This design was run with a modified .lib file in place of the original IHP SG13G2 PDK's. Gate delays, capacitances and power were changed (see the excerpt below), so these are not the results of the original IHP SG13G2. The PDK's .lef, .gds and wire RC files are unchanged.

==> src/rtl/matrix_pkg.sv <==
`default_nettype none
// ============================================================================
// Module      : matrix_pkg
// Description : Shared constants, types and the 5x7 glyph table for the
//               LED matrix column scanner.
// Revision    : 1.0 - initial release
// ============================================================================
package matrix_pkg;

  localparam int N_COLS = 5;
  localparam int N_ROWS = 7;
  localparam int COL_W  = 3;

  // Functionality code delivered by the matrix-path selector
  typedef logic [2:0] code_t;

  // GLYPH_TABLE[code][column] is the row pattern for that column, bit 0 = top.
  // Entries are listed from code 7 down to code 0, column 4 down to column 0.
  // Code 0 is the "access denied" X; code 7 is an all-dark glyph.
  localparam logic [7:0][N_COLS-1:0][N_ROWS-1:0] GLYPH_TABLE = {
    7'h00, 7'h00, 7'h00, 7'h00, 7'h00,  // code 7
    7'h30, 7'h49, 7'h49, 7'h4A, 7'h3C,  // code 6
    7'h39, 7'h45, 7'h45, 7'h45, 7'h27,  // code 5
    7'h10, 7'h7F, 7'h12, 7'h14, 7'h18,  // code 4
    7'h36, 7'h49, 7'h49, 7'h41, 7'h22,  // code 3
    7'h46, 7'h49, 7'h49, 7'h51, 7'h62,  // code 2
    7'h00, 7'h40, 7'h7F, 7'h42, 7'h00,  // code 1
    7'h41, 7'h22, 7'h1C, 7'h22, 7'h41   // code 0
  };

  // Active-low one-cold column enable for a column index
  function automatic logic [N_COLS-1:0] col_enable_n(input logic [COL_W-1:0] idx);
    return ~(N_COLS'(1) << idx);
  endfunction

endpackage
`default_nettype wire

==> src/rtl/matrix_glyph_rom.sv <==
`default_nettype none
// ============================================================================
// Module      : matrix_glyph_rom
// Description : Combinational lookup of the row pattern for one column of
//               the glyph selected by a functionality code.
// Revision    : 1.0 - initial release
// ============================================================================
module matrix_glyph_rom
  import matrix_pkg::*;
(
  input  code_t                   code,
  input  logic [COL_W-1:0]        col,
  output logic [N_ROWS-1:0]       pattern
);

  // Table lookup; column indices beyond the matrix read as dark
  always_comb begin
    pattern = '0;
    if (col < COL_W'(N_COLS)) begin
      pattern = GLYPH_TABLE[code][col];
    end
  end

endmodule
`default_nettype wire

==> src/rtl/led_matrix_scan.sv <==
`default_nettype none
// ============================================================================
// Module      : led_matrix_scan
// Description : 5x7 LED matrix column scanner. A prescaler divides clk into
//               column slots, the column index walks 0..4, and the displayed
//               code is swapped only at frame boundaries. Each slot begins
//               with BLANK dead-time cycles to avoid ghosting.
//               Optional macro MATRIX_BLINK_EN: blink code 0 with a period of
//               2*BLINK_FRAMES frames.
// Revision    : 1.0 - initial release
// ============================================================================
module led_matrix_scan
  import matrix_pkg::*;
#(
  parameter int DIV          = 50000,
  parameter int BLANK        = 2,
  parameter int BLINK_FRAMES = 50
) (
  input  logic              clk,
  input  logic              rst_n,
  input  logic [2:0]        code_in,
  input  logic              load,
  output logic [N_COLS-1:0] col_n,
  output logic [N_ROWS-1:0] row,
  output logic              frame_done
);

  localparam int                PW       = $clog2(DIV);
  localparam logic [PW-1:0]     PS_LAST  = PW'(DIV - 1);
  localparam logic [PW-1:0]     PS_BLANK = PW'(BLANK);
  localparam logic [COL_W-1:0]  COL_LAST = COL_W'(N_COLS - 1);

  logic              r_started;
  logic [PW-1:0]     r_presc;
  logic [COL_W-1:0]  r_index;
  code_t             r_active;
  code_t             r_pending;
  logic              r_flag;

  logic              w_tick;
  logic              w_frame_tick;
  logic [COL_W-1:0]  w_next_index;
  code_t             w_active_next;
  logic [N_ROWS-1:0] w_pattern;
  logic              w_blink_mute;

  assign w_tick       = r_started && (r_presc == PS_LAST);
  assign w_frame_tick = w_tick && (r_index == COL_LAST);
  assign w_next_index = (r_index == COL_LAST) ? '0 : r_index + COL_W'(1);

  // Prescaler; the first edge after reset only arms the scan so column 0
  // gets a full slot
  always_ff @(posedge clk or negedge rst_n) begin
    if (!rst_n) begin
      r_started <= 1'b0;
      r_presc   <= '0;
    end else if (!r_started) begin
      r_started <= 1'b1;
    end else if (w_tick) begin
      r_presc   <= '0;
    end else begin
      r_presc   <= r_presc + PW'(1);
    end
  end

  // Column index and registered column enables move together
  always_ff @(posedge clk or negedge rst_n) begin
    if (!rst_n) begin
      r_index <= '0;
      col_n   <= '1;
    end else if (!r_started) begin
      col_n   <= col_enable_n('0);
    end else if (w_tick) begin
      r_index <= w_next_index;
      col_n   <= col_enable_n(w_next_index);
    end
  end

  // Frame-complete pulse, registered on the 4->0 tick
  always_ff @(posedge clk or negedge rst_n) begin
    if (!rst_n) begin
      frame_done <= 1'b0;
    end else begin
      frame_done <= w_frame_tick;
    end
  end

  // Next displayed code: a load on the frame tick wins over the pending one
  always_comb begin
    w_active_next = r_active;
    if (w_frame_tick) begin
      if (load) begin
        w_active_next = code_in;
      end else if (r_flag) begin
        w_active_next = r_pending;
      end
    end
  end

  // Code registers; pending is consumed or bypassed only at frame boundaries
  always_ff @(posedge clk or negedge rst_n) begin
    if (!rst_n) begin
      r_active  <= '0;
      r_pending <= '0;
      r_flag    <= 1'b0;
    end else begin
      r_active <= w_active_next;
      if (w_frame_tick) begin
        r_flag <= 1'b0;
      end else if (load) begin
        r_pending <= code_in;
        r_flag    <= 1'b1;
      end
    end
  end

`ifdef MATRIX_BLINK_EN
  localparam int               BW         = $clog2(BLINK_FRAMES + 1);
  localparam logic [BW-1:0]    BLINK_LAST = BW'(BLINK_FRAMES - 1);

  logic [BW-1:0] r_blink_cnt;
  logic          r_blink_on;

  // Frame counter toggling the blink phase while code 0 is shown; a code
  // change restarts the cycle in the on phase
  always_ff @(posedge clk or negedge rst_n) begin
    if (!rst_n) begin
      r_blink_cnt <= '0;
      r_blink_on  <= 1'b1;
    end else if (w_frame_tick) begin
      if (w_active_next != r_active) begin
        r_blink_cnt <= '0;
        r_blink_on  <= 1'b1;
      end else if (r_active == code_t'(0)) begin
        if (r_blink_cnt == BLINK_LAST) begin
          r_blink_cnt <= '0;
          r_blink_on  <= ~r_blink_on;
        end else begin
          r_blink_cnt <= r_blink_cnt + BW'(1);
        end
      end
    end
  end

  assign w_blink_mute = (r_active == code_t'(0)) && !r_blink_on;
`else
  logic w_unused_blink_cfg;
  assign w_unused_blink_cfg = |BLINK_FRAMES;
  assign w_blink_mute       = 1'b0;
`endif

  matrix_glyph_rom u_glyph_rom (
    .code    (r_active),
    .col     (r_index),
    .pattern (w_pattern)
  );

  // Row drive is gated by r_started so reset darkens it without a clock
  assign row = (r_started && (r_presc >= PS_BLANK) && !w_blink_mute) ? w_pattern : '0;

endmodule
`default_nettype wire
==> config.mk <==
export PLATFORM = ihp-sg13g2
export DESIGN_NAME = led_matrix_scan
export DESIGN_NICKNAME = d
export VERILOG_FILES = /design/src/rtl/matrix_pkg.sv /design/src/rtl/matrix_glyph_rom.sv /design/src/rtl/led_matrix_scan.sv
export SDC_FILE = /design/constraint.sdc
export NUM_CORES = 1
export LEC_CHECK = 0
export BUFFER_PORTS_ARGS = -buffer_cell sg13g2_buf_2
export CAP_MARGIN = 0
export CORE_MARGIN = 20
export CORE_UTILIZATION = 55
export CTS_BUF_LIST = sg13g2_buf_8
export CTS_CLUSTER_DIAMETER = 60
export CTS_CLUSTER_SIZE = 4
export DETAILED_ROUTE_END_ITERATION = 8
export LIB_FILES = /design/modified/sg13g2_stdcell_typ_1p20V_25C.lib
export PLACE_DENSITY = 0.79
export SYNTH_ARGS = -nofsm -noshare
export SYNTH_HDL_FRONTEND = slang
export SYNTH_SLANG_ARGS = --single-unit
==> constraint.sdc <==
create_clock -name clk -period 2.1 [get_ports clk]
set_clock_uncertainty 0.15 [all_clocks]
set_input_delay 0.105 -clock clk [delete_from_list [all_inputs] [get_ports clk]]
set_output_delay 0.105 -clock clk [all_outputs]
set_load 0.005 [all_outputs]
==> ihp-sg13g2_excerpts/config.mk <==
# Excerpt of ihp-sg13g2/config.mk
# The design's config.mk overrides what is set with ?=.
export DONT_USE_CELLS += \
sg13g2_lgcp_1 \
sg13g2_sighold \
sg13g2_slgcp_1 \
sg13g2_dfrbp_2
export IO_PLACER_V ?= Metal2
export IO_PLACER_H ?= Metal3
export MIN_ROUTING_LAYER    ?= Metal2
export MAX_ROUTING_LAYER    ?= Metal5
==> ihp-sg13g2_excerpts/tech.lef <==
# Excerpt of ihp-sg13g2/lef/sg13g2_tech.lef
LAYER Metal1
  TYPE ROUTING ;
  DIRECTION HORIZONTAL ;
  PITCH 0.42 ;
  WIDTH 0.16 ;
END Metal1
LAYER Metal2
  TYPE ROUTING ;
  DIRECTION VERTICAL ;
  PITCH 0.48 ;
  WIDTH 0.20 ;
END Metal2
LAYER Metal3
  TYPE ROUTING ;
  DIRECTION HORIZONTAL ;
  PITCH 0.42 ;
  WIDTH 0.20 ;
END Metal3
LAYER Metal4
  TYPE ROUTING ;
  DIRECTION VERTICAL ;
  PITCH 0.48 ;
  WIDTH 0.20 ;
END Metal4
LAYER Metal5
  TYPE ROUTING ;
  DIRECTION HORIZONTAL ;
  PITCH 0.42 ;
  WIDTH 0.20 ;
END Metal5
# Excerpt of ihp-sg13g2/lef/sg13g2_stdcell.lef
SITE CoreSite
  CLASS CORE ;
  SIZE 0.48 BY 3.78 ;
END CoreSite
==> ihp-sg13g2_excerpts/setRC.tcl <==
# Excerpt of ihp-sg13g2/setRC.tcl
# Resistance in kohm and capacitance in pF, per um of wire. Final timing uses extracted values instead.
set_layer_rc -layer Metal2 -resistance 2.53519E-03 -capacitance 1.69121E-04
set_layer_rc -layer Metal3 -resistance 1.54329E-03 -capacitance 1.82832E-04
set_layer_rc -layer Metal4 -resistance 6.31424E-04 -capacitance 1.66454E-04
set_layer_rc -layer Metal5 -resistance 6.84051E-04 -capacitance 8.57431E-05
set_wire_rc -signal -resistance 2.07259E-03 -capacitance 1.73072E-04
set_wire_rc -clock -resistance 2.48603E-03 -capacitance 1.44812E-04
==> ihp-sg13g2_excerpts/modified/cells.lib <==
/* Modified .lib (not the original IHP SG13G2 values) */
/* An excerpt, not the whole library; the values are the modified ones that the flow read. It holds,
   for a selection of cell families, the type with the most total area after synthesis of run 1. It
   also covers part of the worst setup path after layout of run 1. Delay tables are given for some
   arcs of that path, cut to the rows and columns near its slews and loads. Of an arc's conditions,
   only those that set its delay on the path are kept. Further tables are examples, with their first
   few index points only. Other cells, attributes and tables are omitted. */
/* /design/modified/sg13g2_stdcell_typ_1p20V_25C.lib (modified) */
library (sg13g2_stdcell_typ_1p20V_25C) {
  delay_model : table_lookup;
  capacitive_load_unit (1,pf);
  leakage_power_unit : "1pW";
  time_unit : "1ns";
  voltage_unit : "1V";
  nom_voltage : 1.2;
  power_lut_template (POWER_7x7ds1) {
    variable_1 : input_transition_time;
    variable_2 : total_output_net_capacitance;
  }
  lu_table_template (TIMING_DELAY_7x7ds1) {
    variable_1 : input_net_transition;
    variable_2 : total_output_net_capacitance;
  }
  power_lut_template (passive_POWER_7x1ds1) {
    variable_1 : input_transition_time;
  }
  cell (sg13g2_a21oi_1) {
    area : 9.072;
    cell_leakage_power : 125.925;
    pin (Y) {
      direction : "output";
      function : "!((A1*A2)+B1)";
      max_capacitance : 0.3;
      timing () {
        related_pin : "A1";
        timing_sense : negative_unate;
        timing_type : combinational;
        cell_rise (TIMING_DELAY_7x7ds1) {
          index_1 ("0.0186, 0.0966, 0.174");
          index_2 ("0.001, 0.0234");
          values ( \
            "0.0605142, 0.230527", \
            "0.0937157, 0.272399", \
            "0.11189, 0.307603" \
          );
        }
      }
    }
    pin (A1) {
      direction : "input";
      capacitance : 0.00319476;
    }
    pin (A2) {
      direction : "input";
      capacitance : 0.00323246;
    }
    pin (B1) {
      direction : "input";
      capacitance : 0.00305099;
    }
  }
  cell (sg13g2_and4_1) {
    area : 14.5152;
    cell_leakage_power : 106.336;
    pin (X) {
      direction : "output";
      function : "(A*B*C*D)";
      max_capacitance : 0.3;
      timing () {
        related_pin : "C";
        timing_sense : positive_unate;
        timing_type : combinational;
        cell_rise (TIMING_DELAY_7x7ds1) {
          index_1 ("0.0966, 0.174");
          index_2 ("0.001, 0.0234");
          values ( \
            "0.264016, 0.398457", \
            "0.298753, 0.435043" \
          );
        }
      }
    }
    pin (A) {
      direction : "input";
      capacitance : 0.00234607;
    }
    pin (B) {
      direction : "input";
      capacitance : 0.00247083;
    }
    pin (C) {
      direction : "input";
      capacitance : 0.00246628;
    }
    pin (D) {
      direction : "input";
      capacitance : 0.00247416;
    }
  }
  cell (sg13g2_buf_1) {
    area : 7.2576;
    cell_leakage_power : 107.007;
    pin (X) {
      direction : "output";
      function : "A";
      max_capacitance : 0.3;
      timing () {
        related_pin : "A";
        timing_sense : positive_unate;
        timing_type : combinational;
        cell_rise (TIMING_DELAY_7x7ds1) {
          index_1 ("0.174, 0.3294");
          index_2 ("0.001, 0.0234, 0.039");
          values ( \
            "0.140114, 0.230552, 0.289363", \
            "0.179426, 0.27365, 0.332351" \
          );
        }
      }
    }
    pin (A) {
      direction : "input";
      capacitance : 0.00205968;
    }
  }
  cell (sg13g2_dfrbpq_1) {
    area : 48.9888;
    cell_leakage_power : 520.726;
    pin (Q) {
      direction : "output";
      function : "IQ";
      max_capacitance : 0.3;
      timing () {
        related_pin : "CLK";
        timing_sense : non_unate;
        timing_type : rising_edge;
        cell_rise (TIMING_DELAY_7x7ds1) {
          index_1 ("0.0186, 0.0966");
          index_2 ("0.001, 0.0234");
          values ( \
            "0.212584, 0.301316", \
            "0.263681, 0.353195" \
          );
        }
      }
    }
    pin (CLK) {
      direction : "input";
      capacitance : 0.0025758;
      internal_power () {
        rise_power (passive_POWER_7x1ds1) {
          index_1 ("0.0186, 0.0966");
          values ( \
            "0.00718042, 0.00692933" \
          );
        }
      }
    }
    pin (D) {
      direction : "input";
      capacitance : 0.00132025;
    }
    pin (RESET_B) {
      direction : "input";
      capacitance : 0.00473059;
    }
    ff (IQ,IQN) {
      clear : "RESET_B'";
      clocked_on : "CLK";
      next_state : "D";
    }
  }
  cell (sg13g2_inv_1) {
    area : 5.4432;
    cell_leakage_power : 63.6332;
    pin (Y) {
      direction : "output";
      function : "!(A)";
      max_capacitance : 0.3;
      timing () {
        related_pin : "A";
        timing_sense : negative_unate;
        timing_type : combinational;
        cell_rise (TIMING_DELAY_7x7ds1) {
          index_1 ("0.0186, 0.0966, 0.174");
          index_2 ("0.001, 0.0234, 0.039");
          values ( \
            "0.0289962, 0.119705, 0.180673", \
            "0.0561651, 0.179604, 0.243002", \
            "0.0697376, 0.227052, 0.297844" \
          );
        }
      }
    }
    pin (A) {
      direction : "input";
      capacitance : 0.00352696;
    }
  }
  cell (sg13g2_mux2_1) {
    area : 18.144;
    cell_leakage_power : 211.852;
    pin (X) {
      direction : "output";
      function : "(!S*A0)+(S*A1)";
      max_capacitance : 0.3;
      timing () {
        related_pin : "A0";
        timing_sense : positive_unate;
        timing_type : combinational;
        cell_rise (TIMING_DELAY_7x7ds1) {
          index_1 ("0.0186, 0.0966, 0.174");
          index_2 ("0.001, 0.0234");
          values ( \
            "0.104979, 0.198819", \
            "0.152169, 0.246451", \
            "0.184282, 0.27975" \
          );
        }
      }
    }
    pin (A0) {
      direction : "input";
      capacitance : 0.0030308;
    }
    pin (A1) {
      direction : "input";
      capacitance : 0.00314422;
    }
    pin (S) {
      direction : "input";
      capacitance : 0.00550484;
    }
  }
  cell (sg13g2_nand3_1) {
    area : 9.072;
    cell_leakage_power : 71.4915;
    pin (Y) {
      direction : "output";
      function : "!(A*B*C)";
      max_capacitance : 0.3;
      internal_power () {
        related_pin : "C";
        rise_power (POWER_7x7ds1) {
          index_1 ("0.0186, 0.0966, 0.174");
          index_2 ("0.001, 0.0234, 0.039");
          values ( \
            "0.00135045, 0.0013573, 0.00133455", \
            "0.00122854, 0.00129603, 0.0012927", \
            "0.00126293, 0.00126365, 0.0012819" \
          );
        }
      }
    }
    pin (A) {
      direction : "input";
      capacitance : 0.0037725;
    }
    pin (B) {
      direction : "input";
      capacitance : 0.00394243;
    }
    pin (C) {
      direction : "input";
      capacitance : 0.00390271;
    }
  }
  cell (sg13g2_nand4_1) {
    area : 10.8864;
    pin (Y) {
      direction : "output";
      function : "!(A*B*C*D)";
      max_capacitance : 0.3;
      timing () {
        related_pin : "D";
        timing_sense : negative_unate;
        timing_type : combinational;
        cell_fall (TIMING_DELAY_7x7ds1) {
          index_1 ("0.0966, 0.174");
          index_2 ("0.001, 0.0234");
          values ( \
            "0.133817, 0.356682", \
            "0.155595, 0.385526" \
          );
        }
      }
    }
    pin (A) {
      direction : "input";
      capacitance : 0.00376105;
    }
    pin (B) {
      direction : "input";
      capacitance : 0.00394355;
    }
    pin (C) {
      direction : "input";
      capacitance : 0.00396808;
    }
    pin (D) {
      direction : "input";
      capacitance : 0.00392914;
    }
  }
  cell (sg13g2_nor2_1) {
    area : 7.2576;
    pin (Y) {
      direction : "output";
      function : "!(A+B)";
      max_capacitance : 0.3;
      timing () {
        related_pin : "A";
        timing_sense : negative_unate;
        timing_type : combinational;
        cell_rise (TIMING_DELAY_7x7ds1) {
          index_1 ("0.174, 0.3294");
          index_2 ("0.001, 0.0234");
          values ( \
            "0.123979, 0.36529", \
            "0.148844, 0.440763" \
          );
        }
      }
    }
    pin (A) {
      direction : "input";
      capacitance : 0.00297987;
    }
    pin (B) {
      direction : "input";
      capacitance : 0.00286068;
    }
  }
  cell (sg13g2_nor2b_1) {
    area : 9.072;
    cell_leakage_power : 113.324;
    pin (Y) {
      direction : "output";
      function : "!(A+!B_N)";
      max_capacitance : 0.3;
    }
    pin (A) {
      direction : "input";
      capacitance : 0.00286501;
    }
    pin (B_N) {
      direction : "input";
      capacitance : 0.00222061;
    }
  }
  cell (sg13g2_o21ai_1) {
    area : 9.072;
    cell_leakage_power : 98.7792;
    pin (Y) {
      direction : "output";
      function : "!((A1+A2)*B1)";
      max_capacitance : 0.3;
      timing () {
        related_pin : "A1";
        timing_sense : negative_unate;
        timing_type : combinational;
        cell_rise (TIMING_DELAY_7x7ds1) {
          index_1 ("0.0186, 0.0966");
          index_2 ("0.001, 0.0234");
          values ( \
            "0.0755309, 0.252699", \
            "0.107744, 0.289316" \
          );
        }
      }
      internal_power () {
        related_pin : "B1";
        rise_power (POWER_7x7ds1) {
          index_1 ("0.0186, 0.0966");
          index_2 ("0.001, 0.0234, 0.039");
          values ( \
            "0.00127734, 0.0016647, 0.00165895", \
            "0.00116167, 0.00148667, 0.00151607" \
          );
        }
      }
    }
    pin (A1) {
      direction : "input";
      capacitance : 0.00374242;
    }
    pin (A2) {
      direction : "input";
      capacitance : 0.00370807;
    }
    pin (B1) {
      direction : "input";
      capacitance : 0.00356269;
    }
  }
  cell (sg13g2_or2_1) {
    area : 9.072;
    cell_leakage_power : 85.0223;
    pin (X) {
      direction : "output";
      function : "(A+B)";
      max_capacitance : 0.3;
      timing () {
        related_pin : "A";
        timing_sense : positive_unate;
        timing_type : combinational;
        cell_rise (TIMING_DELAY_7x7ds1) {
          index_1 ("0.0186, 0.0966");
          index_2 ("0.001, 0.0234");
          values ( \
            "0.082859, 0.179841", \
            "0.13749, 0.235241" \
          );
        }
      }
    }
    pin (A) {
      direction : "input";
      capacitance : 0.00259219;
    }
    pin (B) {
      direction : "input";
      capacitance : 0.00241198;
    }
  }
  cell (sg13g2_tiehi) {
    area : 7.2576;
    cell_leakage_power : 48.7755;
    pin (L_HI) {
      direction : "output";
      function : "1";
    }
  }
  cell (sg13g2_xnor2_1) {
    area : 14.5152;
    cell_leakage_power : 196.715;
    pin (Y) {
      direction : "output";
      function : "!(A^B)";
      max_capacitance : 0.3;
      timing () {
        related_pin : "B";
        timing_sense : positive_unate;
        timing_type : combinational;
        when : "A";
        cell_fall (TIMING_DELAY_7x7ds1) {
          index_1 ("0.0186, 0.0966");
          index_2 ("0.001, 0.0234, 0.039");
          values ( \
            "0.109349, 0.248049, 0.344754", \
            "0.158016, 0.300384, 0.397424" \
          );
        }
      }
    }
    pin (A) {
      direction : "input";
      capacitance : 0.00545314;
    }
    pin (B) {
      direction : "input";
      capacitance : 0.00493566;
    }
  }
}
(results with the modified .lib)
# The excerpt's cells in the synthesized netlist of run 1
[synth_cells_by_type]
columns = ["cell", "count", "total_area_um2"]
rows = [
  ["dfrbpq_1", 33, 1616.6],
  ["o21ai_1", 21, 190.5],
  ["nand3_1", 19, 172.4],
  ["xnor2_1", 10, 145.2],
  ["nand4_1", 13, 141.5],
  ["nor2b_1", 15, 136.1],
  ["a21oi_1", 11, 99.8],
  ["nor2_1", 13, 94.3],
  ["mux2_1", 5, 90.7],
  ["buf_1", 10, 72.6],
  ["inv_1", 12, 65.3],
  ["or2_1", 4, 36.3],
  ["and4_1", 2, 29.0],
  ["tiehi", 1, 7.3],
  ["types not in the excerpt (17)", 67, 696.5],
  ["total", 236, 3594.1],
]

# Worst setup path after layout of run 1, arc by arc
# With extracted wires. A load is pins plus wire; the timer also models wire resistance, so a delay can differ from the table's value at that load.
[layout_launch]
path_type = "register to register"
launch_clk_at_ns = 0.2319
[layout_path_arcs]
columns = ["cell", "arc", "edge_in_out", "input_wire_delay_ns", "in_slew_ns", "fanout", "load_pF", "arc_delay_ns", "out_arrival_ns"]
rows = [
  ["dfrbpq_1", "CLK -> Q", "rise -> rise", 0.0000, 0.0342, 4, 0.0172, 0.2869, 0.5188],
  ["and4_1", "C -> X", "rise -> rise", 0.0002, 0.1055, 3, 0.0158, 0.3568, 0.8758],
  ["nand4_1", "D -> Y", "rise -> fall", 0.0002, 0.1408, 3, 0.0115, 0.2522, 1.1282],
  ["nor2_1", "A -> Y", "fall -> rise", 0.0001, 0.2117, 3, 0.0158, 0.2973, 1.4256],
  ["buf_1", "A -> X", "rise -> rise", 0.0002, 0.2564, 2, 0.0108, 0.2012, 1.6269],
  ["nand2_1", "B -> Y", "rise -> fall", 0.0001, 0.0784, 1, 0.0074, 0.1025, 1.7295],
  ["xnor2_1", "B -> Y", "fall -> fall", 0.0001, 0.0920, 1, 0.0022, 0.1626, 1.8922],
]
[layout_capture]
arrival_time_ns = 1.8922
required_ns = 2.0116
setup_slack_ns = 0.1194

(results with the modified .lib)
==> impl_results.md, run 1 <==
* Outcome: completed
* Area of the multi-input gates at 0.00175 mm^2
* I/O Pins at 19
* H-tree levels at 3
* Initial Util at 59.0%
* CTS tree: built
* Largest net degree at the start of global routing at 9
* Num CTS Buffers at 9
* Worst Tran Pin Value at 0.295 ns
* Crit path launch: r_presc[1]
* Max-slew violations at 0
* Core box area at 0.00610 mm^2
* Sequential fraction of the synthesis area at 45.0%
* Clock share of power at 37.9%
* Die Area at 0.0146 mm^2
* Net Sw Frac at 24.4%
* CP Launch Type: register
* Detailed Place HPWL at 4.67 mm
* Worst-path clk slew at 0.04 ns
* Fin Hold WS at 0.00972 ns
* Hold Crit Class: input port to async pin
* Synth Register Bits at 33
* Tapcells at 0
* Syn Nets at 242
* YS warnings at 1
* Synth area leader: dfrbpq_1
* Top cell type's share of synthesized area at 45.0%
* CP arrival at 1.89 ns
* Final TNS setup at 0 ns
* Syn Std Cell Area at 0.00359 mm^2
* Crit-path max FO at 4
* R2r startpoint: r_presc[1]
* First-pass GRT wire length at 10.1 mm
* Combinational Power Share at 10.4%
* GPL Wtd Cong at 0.486
* Tcrit/Tclk final at 94.3%
* Seq pwr share at 51.7%
* Initial antenna violation count at 0
* Share of cells above drive strength 1 at 13.2%
* CTS root buffer: buf_8
* Cell Pwr Density at 301 mW/mm^2
* Die X at 121 um
* NetSw at 307 uW
* N_diodes at 0
* Die H at 121 um
* Fin nets at 296
* Vias per cell at 6.11
* Int Power at 951 uW
* DRC errors left at 0
* DR iter-0 viols at 54
* WL Metal3 at 2.83 mm
* CTS sink cnt at 33
* Vias in the first global route at 1759
* FF/Latch Area at 0.00162 mm^2
* Final setup violation count at 0
* Syn-to-layout area delta at 16.5%
* Worst-Skew Late Latency at 0.24 ns
* Mapped Cells at 236
* Routing usage on Metal3 at 10.0%
* CP Class: register to register
* Post-synth top flop: dfrbpq_1
* FF-to-FF setup slack at 0.12 ns
* Fill cell count at 315
* Fmax achieved at 505 MHz
* Worst Path Required at 2.01 ns
* Cts-stage hold buffer count at 0
* Via count at 1801
* PortBufs at 18
* Gr usage total at 6.23%
* GR Util Metal2 at 15.6%
* Cell variety after synth at 31
* 1st-pass router iterations at 4
* Wire length per cell at 21.0 um
* Pins over their fanout limit at 0
* Max VDD drop at 5.40 mV
* WL Metal2 at 3.22 mm
* Row Count at 20
* Final hold violations at 0
* Static Leak at 124 nW
* Final wirelength at 6.18 mm
* Synth area leaders: dfrbpq_1 (45%), o21ai_1 (5.3%), nand3_1 (4.8%)
* Layer with the highest usage: Metal2
* Relative slew margins at 88.2%
* Crit path capture type: register
* Congestion Overflow GR at 0
* Tmin final at 1.98 ns
* Antenna-violating nets left at 0
* Max Cap Viol at 0
* Synth Area per Inst at 15.2 um^2
* Clock Path Buffers at 2
* Routed wl Metal4 at 134 um
* Metal4 Usage GRT at 0%
==> stage by stage <==
stage	instance area [um^2]	total power [mW]	std cells	util, %	setup slack (ns)
floorplan	3590	0.723	236	-	0.0726
global placement	3890	0.771	277	63.8	0.124
detailed placement	3890	0.774	277	63.8	0.0410
CTS	4160	1.26	294	68.3	0.00449
global route	4190	1.31	295	68.7	-0.00502
finish	4190	1.26	295	68.7	0.119
==> critical path, stage by stage (launching register included) <==
cell,delay [ns]
dfrbpq_1,0.29
and4_1,0.36
nand4_1,0.25
nor2_1,0.30
buf_1,0.20
nand2_1,0.10
xnor2_1,0.16
==> layout by cell type (no fill, tap or decap), types with 3 or more instances in the layout <==
cell,count
nor4_1,4
or2_1,4
a22oi_1,6
nand3_1,19
buf_2,23
nor2_1,13
dfrbpq_1,33
nand2_1,19
xor2_1,5
xnor2_1,10
buf_1,34
o21ai_1,21
nor2b_1,15
buf_8,10
nor3_1,6
mux2_1,5
a21o_1,3
a21oi_1,11
nand4_1,13
nand2b_1,9
inv_1,18
==> repair_timing <==
action	in CTS	in global routing
resized for setup	0	6
pin swaps	1	1
setup buffers	1	1
endpoints found under the setup margin	6	19
==> flip-flops by register name (all words and copies together), names as in the netlist <==
register and cells:
col_n 5, frame_done 1, r_index 3, r_presc 16, r_active 3, r_flag 1
r_started 1, r_pending 3
==> cell usage after synthesis (3+ instances only) <==
library cell	n
nand2b_1	9
buf_2	3
mux2_1	5
xor2_1	5
a22oi_1	6
nor4_1	4
or2_1	4
nand4_1	13
a21oi_1	11
dfrbpq_1	33
inv_1	12
nor3_1	6
nor2b_1	15
xnor2_1	10
nor2_1	13
a21o_1	3
buf_1	10
nand2_1	19
o21ai_1	21
nand3_1	19
==> power groups by stage <==
stage | Combinational [mW] | Clock (mW) | Sequential, mW
after floorplan | 0.0678 | 0 | 0.655
after global placement | 0.121 | 0 | 0.650
after detailed placement | 0.120 | 0 | 0.654
after CTS | 0.130 | 0.482 | 0.649
after global routing | 0.146 | 0.507 | 0.656
final | 0.130 | 0.477 | 0.651
==> final cells by class <==
class / count / area share [%]
timing repair buffer: 59 / 11.8
clock buffer: 9 / 5.07
clock inverter: 7 / 0.910
sequential: 33 / 38.6
multi-input combinational: 174 / 41.9
inverter: 12 / 1.60
tie: 1 / 0.173
==> logic make-up after synthesis <==
| logic type | Yosys count | share of synthesized area (%) |
|---|---|---|
| buffers and inverters | 28 | 6.06 |
| other | 1 | 0.202 |
| and+or+nand+nor | 111 | 28.3 |
| xor gates and xnor gates | 15 | 6.06 |
| AOI/OAI and AO/OA | 42 | 11.4 |
| muxes | 6 | 3.08 |
| DFF | 33 | 45.0 |
==> path summary, 6_finish.rpt <==
kind                                 to  cells after the start
max                         r_presc[11]                      6
min                         r_presc[10]                      1
max reg2reg                 r_presc[11]                      6
min reg2reg                    col_n[4]                      2
max in group asynchronous      col_n[3]                      3
min in group clk           r_pending[0]                      2
==> per-layer routing <==
metal | vias up | share of wire (%)
Metal5 | - | 0
Metal1 | 958 | -
Metal4 | 0 | 2.2
Metal2 | 813 | 52
Metal3 | 30 | 46
Power figures use the tool's default switching activity.
==> run 2, diff against run 1 <==
--- a/config.mk
+++ b/config.mk
@@ -5,6 +5,7 @@
 export SDC_FILE = /design/constraint.sdc
 export NUM_CORES = 1
 export LEC_CHECK = 0
+export ABC_AREA = 1
 export BUFFER_PORTS_ARGS = -buffer_cell sg13g2_buf_2
 export CAP_MARGIN = 0
 export CORE_MARGIN = 20
@@ -14,7 +15,7 @@
 export CTS_CLUSTER_SIZE = 4
 export DETAILED_ROUTE_END_ITERATION = 8
 export LIB_FILES = /design/modified/sg13g2_stdcell_typ_1p20V_25C.lib
-export PLACE_DENSITY = 0.79
+export PLACE_DENSITY = 0.8
 export SYNTH_ARGS = -nofsm -noshare
 export SYNTH_HDL_FRONTEND = slang
 export SYNTH_SLANG_ARGS = --single-unit
(results with the modified .lib)
==> run 2 against run 1 <==
The run now ends with setup timing unresolved. Die area decreased by 2.1%. Critical path type unchanged. Critical endpoint is now r_presc[15]. Final cell count increased by 7.8%. Sequential share of layout area decreased by 0.17 points. Sequential power decreased by 2%. Worst hold slack improved by 0.098 ns. Register-to-register slack got worse by 0.13 ns. Maximum frequency decreased by 6.0%. Count of clock-buffer cells in the layout unchanged. First-iteration DRC count increased by 46%. Worst setup slack got worse by 0.13 ns. Synthesized cell count increased by 6.4%. Largest cell class unchanged.
==> impl_results.md, run 2 <==
* Antenna-violating nets left at 0 (unchanged)
* Vias per cell at 5.80 (-5.1%)
* CTS root buffer: buf_8
* DP Area at 0.00379 mm^2 (-2.6%)
* Fill cell count at 295 (-6.3%)
* Max Cap Viol at 0 (unchanged)
* PortBufs at 18 (unchanged)
* CP arrival at 2.04 ns (+0.15 ns)
* Synth Area per Inst at 13.9 um^2 (-8.9%)
* DR iter-0 viols at 79 (+46%)
* WL Metal2 at 3.25 mm (+0.96%)
* Synth area leaders: dfrbpq_1 (46%), nand2_1 (8.5%), o21ai_1 (7.8%)
* Via count at 1843 (+2.3%)
* Final core utilization at 70.6% (+1.9 points)
* Clock Path Buffers at 2 (unchanged)
* Die Area at 0.0143 mm^2 (-2.1%)
* Num CTS Buffers at 9 (unchanged)
* Total Power at 1.26 mW (+0.17%)
* DRC errors left at 0 (unchanged)
* Tmin final at 2.11 ns (+0.127 ns)
* I/O Pins at 19 (unchanged)
* Crit path capture type: register
* GPL Wtd Cong at 0.476 (-2.2%)
* 1st-pass router iterations at 4 (unchanged)
* Initial Util at 58.2% (-0.81 points)
* Detailed Place HPWL at 4.55 mm (-2.5%)
* Wire length per cell at 19.4 um (-7.5%)
* Worst-path clk slew at 0.04 ns (about the same)
* WL Metal3 at 2.74 mm (-3.2%)
* Max-slew violations at 0 (unchanged)
* Final setup violation count at 1 (+1)
* Top cell type's share of synthesized area at 46.4% (+1.5 points)
* Row Count at 20 (unchanged)
* Biggest register: r_presc
* Worst-Skew Late Latency at 0.23 ns (about the same)
* Congestion Overflow GR at 0 (unchanged)
* Most frequent cells in the layout: inv_1 (38), nand2_1 (38), buf_1 (33), o21ai_1 (30), dfrbpq_1 (28)
* Worst Tran Pin Value at 0.327 ns (+0.0313 ns)
* Static Leak at 119 nW (-3.6%)
* Initial antenna violation count at 0 (unchanged)
* Cell Pwr Density at 298 mW/mm^2 (-0.82%)
* Sequential fraction of the synthesis area at 46.4% (+1.5 points)
* CTS tree: built
* Worst Path Required at 2.03 ns (+0.02 ns)
* Post-route setup slack at -0.00758 ns (-0.127 ns)
* Syn-to-layout area delta at 21.5%
* Post-synth top flop: dfrbpq_1
* Routed wl Metal4 at 175 um (+31%)
* Crit-path max FO at 4 (unchanged)
* Top flop regs: r_presc x16, col_n x5
* H-tree levels at 3 (unchanged)
* Final hold violations at 0 (unchanged)
* Design Area, Final at 0.00423 mm^2 (+1.0%)
* Largest net degree at the start of global routing at 9 (unchanged)
* Fmax achieved at 474 MHz (-6.0%)
* Failing checks: setup timing
* Syn Nets at 257 (+6.2%)
* Pre-CTS WS at 0.0372 ns (-0.00376 ns)
* Fin nets at 319 (+7.8%)
* Relative slew margins at 87.0% (-1.2 points)
* Gr usage total at 6.24% (+0.0070 points)
* Synth area leader: dfrbpq_1
* Core box area at 0.00599 mm^2 (-1.8%)
* Cell variety after synth at 27 (-13%)
* Die H at 120 um (-1.1%)
* Max VDD drop at 3.05 mV (-43%)
* First-pass GRT wire length at 9.99 mm (-1.1%)
* Vias in the first global route at 1802 (+2.4%)
* RSZ-0062 raised after global routing: yes
* Hold Crit Class: input port to register
* CP Class: register to register
* Synth Register Bits at 33 (unchanged)
* N_diodes at 0 (unchanged)
* Largest register FFs at 16 (unchanged)
* YS warnings at 1 (unchanged)
* Share of cells above drive strength 1 at 18.6% (+5.3 points)
* Cell with the most instances after synthesis: nand2_1
* Tapcells at 0 (unchanged)
* Pins over their fanout limit at 0 (unchanged)
* Outcome: finished, violations left
* CTS sink cnt at 33 (unchanged)
* Final wirelength at 6.16 mm (-0.32%)
* Tcrit/Tclk final at 100% (+6.0 points)
* Mapped Cells at 251 (+6.4%)
* Syn Std Cell Area at 0.00348 mm^2 (-3.1%)
* Most frequent cells after synthesis: nand2_1 (41), dfrbpq_1 (33), inv_1 (33)
* Die X at 120 um (-1.1%)
* CP Launch Type: register
## run 2: path summary, 6_finish.rpt
path	start	to	slack, ns	depth (start not counted)
setup / recovery	r_presc[2]	r_presc[15]	-0.008	11
max in group asynchronous	rst_n	r_active[0]	1.37	2
setup reg to reg	r_presc[2]	r_presc[15]	-0.008	11
hold reg to reg	col_n[3]	col_n[3]	0.25	2
hold / removal	load	r_active[1]	0.11	3
min in group asynchronous	rst_n	r_presc[0]	0.25	2
## run 2: final cells by class
| cell class | instances | area (um^2) | share of cell area, % |
|---|---|---|---|
| clock inverters | 7 | 38.1 | 0.901 |
| multi-input cells | 177 | 1660 | 39.2 |
| tie cells | 1 | 7.26 | 0.172 |
| inverters | 34 | 194 | 4.59 |
| clock buffers | 9 | 212 | 5.02 |
| flip-flops and latches | 33 | 1630 | 38.4 |
| repair buffers | 57 | 494 | 11.7 |
## run 2: where the power goes
part	internal, mW	switching, mW	total, mW
combinational	0.0612	0.0861	0.147
sequential	0.604	0.0332	0.637
clock	0.300	0.176	0.476
## run 2: worst max-delay path, cell delays in order, from the launching register on
cell and delay, ns:
dfrbpq_2 0.28, nand2_2 0.08, nor2_2 0.15, nand4_1 0.23
nor2b_2 0.14, nand4_1 0.20, nor2b_2 0.17, nand3_1 0.22
nand2_2 0.14, nand2_2 0.09, nand2_2 0.05, nand2_1 0.05
## run 2: cell families (layout without fill, tap and decap cells)
logic type | count (synthesis) | count (layout) | share of synthesized area (%)
simple gates | 109 | 109 | 26.3
compound gates | 58 | 58 | 15.8
buf+inv | 40 | 107 | 7.09
flops | 33 | 33 | 46.4
xor+xnor | 10 | 10 | 4.17
other cells | 1 | 1 | 0.208
## run 2: what timing repair did
item | CTS | global route
endpoints found under the hold margin | 3 | 0
gates resized for setup | 4 | 17
setup endpoints to repair | 4 | 20
hold buffers | 3 | 0
gates cloned | 0 | 0
pin swaps | 0 | 8
setup buffers | 0 | 8
## run 2: stage by stage
stage | setup TNS, ns | hold WS (ns) | std cells
6_report | -0.00758 | 0.108 | 318
5_1_grt | -0.428 | 0.134 | 318
4_1_cts | 0 | 0.0817 | 310
3_5_place_dp | 0 | 0.228 | 291
3_3_place_gp | 0 | 0.220 | 291
2_1_floorplan | 0 | 0.0869 | 251
## run 2: metal layers
metal   global-route usage (%)  part of all wire (%)
Metal4                       0                   2.8
Metal2                    15.7                    53
Metal5                       0                     0
Metal3                    10.0                    44
==> run 3, diff against run 2 <==
--- a/config.mk
+++ b/config.mk
@@ -5,17 +5,16 @@
 export SDC_FILE = /design/constraint.sdc
 export NUM_CORES = 1
 export LEC_CHECK = 0
-export ABC_AREA = 1
 export BUFFER_PORTS_ARGS = -buffer_cell sg13g2_buf_2
 export CAP_MARGIN = 0
 export CORE_MARGIN = 20
-export CORE_UTILIZATION = 55
+export CORE_UTILIZATION = 61
 export CTS_BUF_LIST = sg13g2_buf_8
 export CTS_CLUSTER_DIAMETER = 60
 export CTS_CLUSTER_SIZE = 4
 export DETAILED_ROUTE_END_ITERATION = 8
 export LIB_FILES = /design/modified/sg13g2_stdcell_typ_1p20V_25C.lib
-export PLACE_DENSITY = 0.8
+export PLACE_DENSITY = 0.83
 export SYNTH_ARGS = -nofsm -noshare
 export SYNTH_HDL_FRONTEND = slang
 export SYNTH_SLANG_ARGS = --single-unit
==> constraint.sdc (replaced) <==
create_clock -name clk -period 2.2 [get_ports clk]
set_clock_uncertainty 0.15 [all_clocks]
set_input_delay 0.11 -clock clk [delete_from_list [all_inputs] [get_ports clk]]
set_output_delay 0.11 -clock clk [all_outputs]
set_load 0.005 [all_outputs]
(results with the modified .lib)
==> run 3 against run 2 <==
The run now ends clean. Utilization up 6.3 points. Combinational power increased by 4%. Worst hold slack worse by 0.089 ns. Final area fell by 0.30%. Maximum frequency is 3.2% higher. Die area shrank 4.6%.
==> impl_results.md, run 3 (synthesis results as in run 1) <==
* Initial antenna violation count at 0 (unchanged)
* Biggest register: r_presc
* Detailed Place HPWL at 4.62 mm (+1.5%)
* Most common cell after layout, fill and taps aside: buf_1
* Final setup violation count at 0 (-1)
* Max-slew violations at 0 (unchanged)
* Fin cells at 296 (-6.9%)
* Clock Path Buffers at 2 (unchanged)
* Outcome: completed
* Antenna-violating nets left at 0 (unchanged)
* Die H at 117 um (-2.3%)
* DRC errors left at 0 (unchanged)
* Worst hold start: code_in[0]
* RSZ-0062 raised after global routing: no
* Tmin final at 2.04 ns (-0.0656 ns)
* Fmax achieved at 490 MHz (+3.2%)
* Critical path, cell by cell: and4_1 -> nand4_1 -> buf_2 -> or2_2 -> buf_1 -> a21oi_1 -> a21oi_1
* Core box area at 0.00548 mm^2 (-8.5%)
* Fin nets at 297 (-6.9%)
* Final wirelength at 6.08 mm (-1.2%)
* Cell Pwr Density at 285 mW/mm^2 (-4.5%)
* Die Area at 0.0136 mm^2 (-4.6%)
* GPL Wtd Cong at 0.478 (+0.53%)
* Slowest cell on crit path: and4_1
* I/O Pins at 19 (unchanged)
* Syn-to-layout area delta at 17.3%
* Vias per cell at 6.07 (+4.8%)
* FF-to-FF path depth at 7 (-4)
* Routing usage on Metal3 at 10.1% (+0.044 points)
* CTS sink cnt at 33 (unchanged)
* Worst Path Required at 2.11 ns (+0.08 ns)
* Placed insts at 279 (-4.1%)
* Largest net degree at the start of global routing at 9 (unchanged)
* GR Util Metal2 at 16.1% (+0.48 points)
* Worst Tran Pin Value at 0.429 ns (+0.102 ns)
* Relative slew margins at 82.9% (-4.1 points)
* Most frequent cells in the layout: buf_1 (34), dfrbpq_1 (33), buf_2 (23), o21ai_1 (21)
* End of the worst hold path: r_pending[0]
* Final core utilization at 76.9% (+6.3 points)
* Final TNS setup at 0 ns (+0.00758 ns)
* R2r startpoint: r_presc[1]
* Tcrit/Tclk final at 92.8% (-7.5 points)
* FF-to-FF setup slack at 0.16 ns (+0.17 ns)
* Tapcells at 0 (unchanged)
* Die X at 117 um (-2.3%)
* Static Leak at 93.5 nW (-22%)
* Row Count at 19 (-5.0%)
* Hold path cells at 2 (-1)
* Total Power at 1.20 mW (-4.8%)
* 1st-pass router iterations at 4 (unchanged)
* Crit-path max FO at 6 (+2)
* DR iter-0 viols at 114 (+44%)
* Share of cells above drive strength 1 at 13.5% (-5.0 points)
* Top flop regs: r_presc x16, col_n x5
* Via count at 1797 (-2.5%)
* N_diodes at 0 (unchanged)
* Critical Path Max Stage Delay at 0.36 ns (+0.08 ns)
* Max VDD drop at 2.55 mV (-16%)
* Worst-path clk slew at 0.04 ns (about the same)
* Max Cap Viol at 0 (unchanged)
* Vias in the first global route at 1826 (+1.3%)
* Metal4 Usage GRT at 0% (unchanged)
* H-tree levels at 3 (unchanged)
* Congestion Overflow GR at 0 (unchanged)
* Layer with the highest usage: Metal2
* Initial Util at 65.6% (+7.4 points)
* First-pass GRT wire length at 10.2 mm (+2.0%)
* Num CTS Buffers at 9 (unchanged)
* PortBufs at 18 (unchanged)
* Worst-Skew Late Latency at 0.22 ns (about the same)
* CP Launch Type: register
* CP arrival at 1.95 ns (-0.09 ns)
* Critical R2R Capture: r_presc[6]
* Cts-stage hold buffer count at 0 (-3)
* CTS root buffer: buf_8
* Hold Crit Class: input port to register
* Gr usage total at 6.36% (+0.12 points)
* Pins over their fanout limit at 0 (unchanged)
* Largest register FFs at 16 (unchanged)
* Wire length per cell at 20.6 um (+6.1%)
* CTS tree: built
* Crit path top cell by count: a21oi_1
* Crit path capture type: register
* Final hold violations at 0 (unchanged)
* CP Class: register to register
## run 3: cell type report
| type | instances | area, um^2 |
|---|---|---|
| clock buffers | 9 | 212 |
| clock inverters | 7 | 38.1 |
| inverters | 12 | 65.3 |
| fillers | 250 | 1260 |
| flip-flops and latches | 33 | 1620 |
| tie cells | 1 | 7.26 |
| multi-input cells | 174 | 1760 |
| repair buffers | 60 | 517 |
## run 3: metal layers
layer	vias to the layer above	share of wire, %	wire, um
Metal2	785	52	3190
Metal1	961	-	-
Metal3	49	44	2700
Metal4	2	2.9	177
Metal5	-	0.23	14
## run 3: through the flow
| stage | area [um^2] | setup WS [ns] | hold WS [ns] |
|---|---|---|---|
| global route | 4220 | 0.00000577 | 0.00840 |
| floorplan | 3590 | 0.173 | 0.0919 |
| detailed placement | 3940 | 0.107 | 0.250 |
| global placement | 3940 | 0.173 | 0.237 |
| finish | 4220 | 0.158 | 0.0191 |
| CTS | 4190 | 0.0355 | 0.0131 |
## run 3: what timing repair did
| action | CTS | global route |
|---|---|---|
| endpoints found under the hold margin | 0 | 0 |
| resized for setup | 0 | 4 |
| setup buffers | 0 | 1 |
| endpoints found under the setup margin | 0 | 8 |
## run 3: power by group
group	internal [mW]	total, mW	switching [mW]
logic	0.0519	0.153	0.101
clock network	0.286	0.448	0.162
registers	0.574	0.599	0.0244
## run 3: worst max-delay path by stage
stage                 from      endpoint  slack (ns)  cells after the start
2_1_floorplan   r_presc[0]  r_pending[0]        0.17                      6
3_3_place_gp    r_presc[0]   r_active[0]        0.17                      7
3_5_place_dp    r_presc[1]   r_active[0]        0.11                      7
4_1_cts         r_presc[1]   r_active[0]        0.04                      7
5_1_grt        r_active[2]        row[2]    0.000006                      7
6_report        r_presc[1]    r_presc[6]        0.16                      7
## run 3: critical path, delay by kind of cell (launching register included)
family                 cells  cell delay, ns
DFF                        1            0.25
buffers and inverters      2            0.41
and+or+nand+nor            3            0.85
AOI/OAI and AO/OA          2            0.22
